===== src/rtl/mux_n_skid.sv =====
// N:1 operand selector with a registered output and a 2-entry skid buffer.
// Out-of-range selects yield zero and bump a saturating error counter.
module mux_n_skid #(
  parameter int unsigned WIDTH = 32,
  parameter int unsigned N     = 3,
  parameter int unsigned SEL_W = 2,
  parameter int unsigned ERR_W = 8
) (
  input  logic               clk,
  input  logic               rst_n,
  input  logic [N*WIDTH-1:0] data_in,
  input  logic [SEL_W-1:0]   sel,
  input  logic               in_valid,
  output logic               in_ready,
  output logic [WIDTH-1:0]   out_data,
  output logic [SEL_W-1:0]   out_sel,
  output logic               out_valid,
  input  logic               out_ready,
  output logic [ERR_W-1:0]   err_count,
  input  logic               err_clr
);

  // Encoding is {main_v, skid_v} so both valid bits come straight from flops.
  typedef enum logic [1:0] {
    StEmpty = 2'b00,
    StOne   = 2'b10,
    StFull  = 2'b11
  } state_e;

  state_e             state_q, state_d;
  logic [WIDTH-1:0]   main_data_q, main_data_d;
  logic [SEL_W-1:0]   main_sel_q, main_sel_d;
  logic [WIDTH-1:0]   skid_data_q, skid_data_d;
  logic [SEL_W-1:0]   skid_sel_q, skid_sel_d;
  logic [ERR_W-1:0]   err_q, err_d;

  logic [WIDTH-1:0]   mux_data;
  logic               sel_oor;
  logic               accept;
  logic               pop;

  // A select matching no input index is out of range (sel >= N).
  always_comb begin
    mux_data = '0;
    sel_oor  = 1'b1;
    for (int unsigned i = 0; i < N; i++) begin
      if (sel == SEL_W'(i)) begin
        mux_data = data_in[i*WIDTH +: WIDTH];
        sel_oor  = 1'b0;
      end
    end
  end

  assign in_ready  = ~state_q[0];
  assign out_valid = state_q[1];
  assign out_data  = main_data_q;
  assign out_sel   = main_sel_q;
  assign err_count = err_q;

  assign accept = in_valid & in_ready;
  assign pop    = out_valid & out_ready;

  always_comb begin
    state_d     = state_q;
    main_data_d = main_data_q;
    main_sel_d  = main_sel_q;
    skid_data_d = skid_data_q;
    skid_sel_d  = skid_sel_q;
    unique case (state_q)
      StEmpty: begin
        if (accept) begin
          main_data_d = mux_data;
          main_sel_d  = sel;
          state_d     = StOne;
        end
      end
      StOne: begin
        if (accept && pop) begin
          main_data_d = mux_data;
          main_sel_d  = sel;
        end else if (accept) begin
          skid_data_d = mux_data;
          skid_sel_d  = sel;
          state_d     = StFull;
        end else if (pop) begin
          state_d = StEmpty;
        end
      end
      StFull: begin
        if (pop) begin
          main_data_d = skid_data_q;
          main_sel_d  = skid_sel_q;
          state_d     = StOne;
        end
      end
      default: state_d = StEmpty;
    endcase
  end

  // Clear wins over a same-cycle increment.
  always_comb begin
    err_d = err_q;
    if (err_clr) begin
      err_d = '0;
    end else if (accept && sel_oor && (err_q != {ERR_W{1'b1}})) begin
      err_d = err_q + ERR_W'(1);
    end
  end

  always_ff @(posedge clk or negedge rst_n) begin
    if (!rst_n) begin
      state_q     <= StEmpty;
      main_data_q <= '0;
      main_sel_q  <= '0;
      skid_data_q <= '0;
      skid_sel_q  <= '0;
      err_q       <= '0;
    end else begin
      state_q     <= state_d;
      main_data_q <= main_data_d;
      main_sel_q  <= main_sel_d;
      skid_data_q <= skid_data_d;
      skid_sel_q  <= skid_sel_d;
      err_q       <= err_d;
    end
  end

endmodule


===== config.mk =====
export PLATFORM = asap7
export DESIGN_NAME = mux_n_skid
export DESIGN_NICKNAME = d
export VERILOG_FILES = /design/src/rtl/mux_n_skid.sv
export SDC_FILE = /design/constraint.sdc
export NUM_CORES = 1
export LEC_CHECK = 0
export BUFFER_PORTS_ARGS = -buffer_cell BUFx2_ASAP7_75t_R
export CAP_MARGIN = 0
export CORE_UTILIZATION = 59
export CORNER = TC
export DETAILED_ROUTE_END_ITERATION = 6
export PLACE_DENSITY = 0.88
export SYNTH_ARGS = -nofsm -noshare
export SYNTH_HDL_FRONTEND = slang
export SYNTH_SLANG_ARGS = --single-unit
export TNS_END_PERCENT = 100

===== constraint.sdc =====
# times in ps, capacitances in fF
create_clock -name clk -period 345 [get_ports clk]
set_input_delay 51.75 -clock clk [delete_from_list [all_inputs] [get_ports clk]]
set_output_delay 51.75 -clock clk [all_outputs]
set_load 0.5 [all_outputs]

; Word-level counts from Yosys, hierarchy flattened
; Cells that the tools add are included.
; W data, S select, Z words.
[classes]
n_mux = 22
n_bitwise = 4
n_reduce_logical = 10
n_eq_ne = 10
n_addsub = 1
[ops]
columns = cell, count
row1 = $mux W32, 6
row2 = $pmux W32 S3, 1
row3 = $mux W2, 8
row4 = $mux W8, 2
row5 = $pmux W2 S3, 2
row6 = $add A8 B1 Y8 const B, 1
row7 = $ne A2 B2 Y1 const B, 4
row8 = $ne A8 B8 Y1 const B, 1
row9 = $reduce_and A4 Y1, 2
row10 = $eq A2 B2 Y1 const B, 3
row11 = $logic_not A2 Y1, 2
row12 = $logic_and A1 B1 Y1, 3
row13 = $mux W1, 3
row14 = $ne A3 B3 Y1 const B, 1
row15 = $reduce_and A3 Y1, 1
row16 = $reduce_bool A3 Y1, 1
row17 = $and A1 B1 Y1, 2
row18 = $eq A2 B1 Y1 const B, 1
row19 = $not A1 Y1, 2
row20 = $reduce_bool A2 Y1, 1
[word_totals]
regBits = 78

; Logic depth before layout (Yosys ltp)
[depth]
ltp_word = 8
ltp_mapped = 6
depth_no_buf = 4

; Worst setup path before layout
; OpenSTA, ideal clock, no wires.
[synth_timing]
path_type = register -> register
start = reg state_q[0]
end = reg main_data_q[16] (netlist: out_data[16])
t_arrival_ps = 221.5
slack_ps = 95.3
required_time_ps = 316.7
path_stages_with_launch = 7
n_path_buf = 3
synth_period_minus_slack_ps = 249.7
path_cell_list = DFFASRHQNx1 > BUFx3 > AO21x1 > BUFx3 > BUFx2 > OR3x1 > OAI22x1
[synth_between]
elab_chain_len = 5
word_cells_on_any_way = 12
[synth_rtl]
columns = item, line
row1 = "start, declared", 30  ; state_e state_q, state_d;
row2 = "start signal, assigned", 112  ; state_q <= StEmpty;
row3 = "start signal, assigned", 119  ; state_q <= state_d;
row4 = $not A1 Y1, 54  ; assign in_ready = ~state_q[0];
row5 = $and A1 B1 Y1, 60  ; assign accept = in_valid & in_ready;
row6 = $logic_and A1 B1 Y1, 78  ; if (accept && pop) begin
row7 = $ne A2 B2 Y1 (no source line), -
row8 = $reduce_and A4 Y1 (no source line), -
row9 = "end signal, assigned", 120  ; main_data_q <= main_data_d;
row10 = "end, declared", 31  ; logic [WIDTH-1:0] main_data_q, main_data_d;
; Several ways; a longest one is shown, not always the timed one.
; A chain may end at the register's enable or synchronous reset.

; Worst setup path after layout
[layout_timing]
start = reg state_q[0]
end = reg skid_data_q[8]
[layout_between]
elab_chain_len = 5
word_cells_on_any_way = 6
[layout_rtl]
columns = item, line
row1 = $not A1 Y1, 54
row2 = $and A1 B1 Y1, 60
row3 = $logic_and A1 B1 Y1, 78
row4 = $not A1 Y1 (no source line), -
row5 = $reduce_and A3 Y1 (no source line) (*), -
row6 = "end signal, assigned", 122  ; skid_data_q <= skid_data_d;
row7 = "end, declared", 33  ; logic [WIDTH-1:0] skid_data_q, skid_data_d;
; Mark *: on every way between the ends. The rest lies on a longest branch, timed or not.

==> flow_metrics.py <==
metrics = {
    "run_status": {
        "status": "finished clean",
    },
    "detailed_routing": {
        "num_vias": 6117,
        "avgRoutedWirePerCell_um": 1.97,
        "postRouteAntennaNets": 0,
        "vias_per_cell": 7.28,
        "drtIter0Drc": 163,
        "firstDrtPassIters": 4,
        "routed_wl_mm": 1.65,
        "drc_errors": 0,
    },
    "global_route": {
        "top_usage_layer": "M3",
        "grt_util_all_layers": 0.114,
        "use_m3": 0.243,
        "grt_util_m2": 0.239,
        "grt_max_degree": 79,
        "grt_pass1_wl_mm": 2.69,
        "grt.m4_usage": 0.0354,
        "grt_pass1_vias": 5860,
        "grt.overflow.total": 0,
    },
    "place": {
        "io_buffers": 146,
        "dpl.hpwl_mm": 1.23,
        "dp_cells": 823,
        "gp_routability_congestion": 0.573,
    },
    "power_and_ir_drop": {
        "power.density_nw_per_um2": 9040,
        "cellLeakagePower_nw": 62.1,
        "total_power_uw": 829,
        "ir_drop_v": 0.00481,
    },
    "timing": {
        "slew_headroom": 0.456,
        "hold_violations": 0,
        "finalSetupViolations": 0,
        "fin_skew_ps": 3.54,
        "slew_violations": 0,
        "clock.fmax_mhz": 3160,
        "fin_crit_sh": 0.917,
        "setup_tns_ps": 0,
        "period_minus_slack_ps": 316,
        "worst_slew_pin_slew_ps": 174,
        "rsz0062_at_grt": "no",
    },
    "logic_synthesis": {
        "ys_ff_latch": 78,
        "synth_comb_area_leader": "compound AO/OA/AOI/OAI gates",
        "synth_ff_type": "DFFASRHQNx1",
        "ys_types": 29,
        "synth_xor_area_frac": 0.00211,
        "synthesis.area_um2": 76.0,
        "synth_area_per_cell_um2": 0.138,
        "yosysWarnings": 1,
        "synth_fa_ha_area_frac": 0,
        "seq_area_frac_synth": 0.389,
        "synth_compound_area_frac": 0.320,
        "synthCells": 552,
        "synthSimpleGateAreaFrac": 0.184,
        "async_flop_share": 1.00,
    },
    "finish": {
        "mostFrequentLayoutCells": "BUFx2, INVx1, DFFASRHQNx1, TIEHIx1, AND2x2",
        "drive_gt1_frac": 0.429,
        "insertedDiodeCount": 0,
        "final_common_cell": "BUFx2",
        "fillCellCount": 614,
        "synthToLayoutAreaGrowth_pct": 20.7,
        "layout.nets": 856,
        "stdcell_count": 840,
    },
    "floorplanning": {
        "die_y_um": 13.4,
        "start_util": 0.609,
        "dieArea_um2": 178,
        "core_area_um2": 125,
        "core.rowCount": 41,
        "die_x_um": 13.4,
        "ioPinCount": 147,
    },
    "setup_path": {
        "start_kind": "flop",
        "crit_path_end_kind": "flop",
        "crit_path_max_fanout": 46,
        "path_buf_inv": 2,
        "crit_family": "simple AND/OR/NAND/NOR gates",
        "crit_arrival_ps": 361,
        "crit_top_cell": "NAND2x1",
        "critPathMaxStageDelay_ps": 80,
        "crit_chain": "BUFx3 > NAND2x1 > OR3x1 > BUFx6f > NAND2x1 > OA21x2",
        "critPathSlowestCell": "DFFASRHQNx1",
        "crit_required_ps": 390,
        "cp-startpoint": "state_q[0]",
        "path_class": "flop to flop",
        "r2r_start": "state_q[0]",
    },
    "clock_tree": {
        "ctsRootBufferMaster": "BUFx4",
        "cts_setup_buffers": 0,
        "clkSinkCount": 78,
        "numCtsBuffers": 9,
        "htreeDepth": 3,
        "clockBufferDepth": 2,
        "clkTransAtPathRegs_ps": 24,
        "clk_latency_ps": 62,
        "cts_tree": "built",
    },
    "hold_path": {
        "min_path_type": "input port to async pin",
    },
    "run": {
        "cap_violations": 0,
    },
}
[through the flow]
stage / utilization / instance area, um2 / hold slack, ps / setup WS [ps]
2_1_floorplan: - / 79.4 / 30.6 / 95.3
3_3_place_gp: 0.721 / 90.1 / 56.9 / 55.4
3_5_place_dp: 0.721 / 90.1 / 57.3 / 50.2
4_1_cts: 0.735 / 91.8 / 13.3 / 48.3
5_1_grt: 0.735 / 91.8 / 7.27 / 26.9
6_report: 0.735 / 91.8 / 1.16 / 28.7
[worst register-to-register path: cells and delay by family, from the launching register on]
kind | cells | stage delay [ps]
AND/OR/NAND/NOR | 3 | 116
flip-flops | 1 | 80
buffers and inverters | 2 | 78
AO/OA/AOI/OAI | 1 | 26
[area by class of cell]
cell class                      instances  area (um2)  share of cell area
Tap cell                               82        2.39              0.0261
Inverter                               81        3.65              0.0397
Sequential cell                        78        29.6               0.322
Multi-Input combinational cell        340        38.5               0.419
Clock buffer                           13        1.41              0.0154
Timing Repair Buffer                  165        12.6               0.138
Tie cell                               78        3.41              0.0372
Clock inverter                          3       0.219             0.00238
[final timing paths]
| kind | to | slack [ps] | cells past startpoint |
|---|---|---|---|
| worst max-delay path | skid_data_q[8] | 29 | 6 |
| worst min-delay path | err_count[0] | 1 | 2 |
| worst max register to register | skid_data_q[8] | 29 | 6 |
| worst min register to register | out_data[1] | 56 | 1 |
| max in group asynchronous | out_data[30] | 284 | 2 |
| min in group clk | err_count[7] | 15 | 3 |
[flip-flops by register name (all words and copies together), names as in the netlist]
name         cells
state_q          2
out_sel          2
skid_data_q     32
out_data        32
err_count        8
skid_sel_q       2
[logic make-up after synthesis]
group	count (synthesis)
buf+inv	133
flops	78
simple gates	156
other cells	1
compound gates	183
xor+xnor	1
[layer usage]
| metal | share of wire | wire length (um) |
|---|---|---|
| M2 | 0.29 | 485 |
| M3 | 0.51 | 847 |
| M4 | 0.13 | 222 |
| M5 | 0.058 | 96 |
| M6 | 0 | 0 |
| M7 | 0 | 0 |
[cell usage after synthesis, types with 3 or more instances]
cell type	n	area (um2)
INVx1	80	3.50
DFFASRHQNx1	78	29.6
AND2x2	66	5.77
OAI22x1	64	9.33
BUFx2	38	2.77
AOI21x1	37	4.32
OA21x2	37	3.78
OR3x1	37	3.24
NAND2x1	36	3.15
OA222x2	32	5.60
BUFx3	9	0.787
AO21x1	7	0.612
NOR2x1	4	0.350
OAI21x1	4	0.467
OR4x1	4	0.408
BUFx6f	3	0.437
[power breakdown]
group          internal, mW  switching [mW]
Combinational         0.160           0.144
Sequential            0.312          0.0473
Clock                0.0753          0.0906
Total                 0.547           0.282
[timing repair]
action                    CTS  global route
hold buffers                1             0
resized for setup           0             0
hold endpoints to repair    2             0
Power figures use the tool's default switching activity.
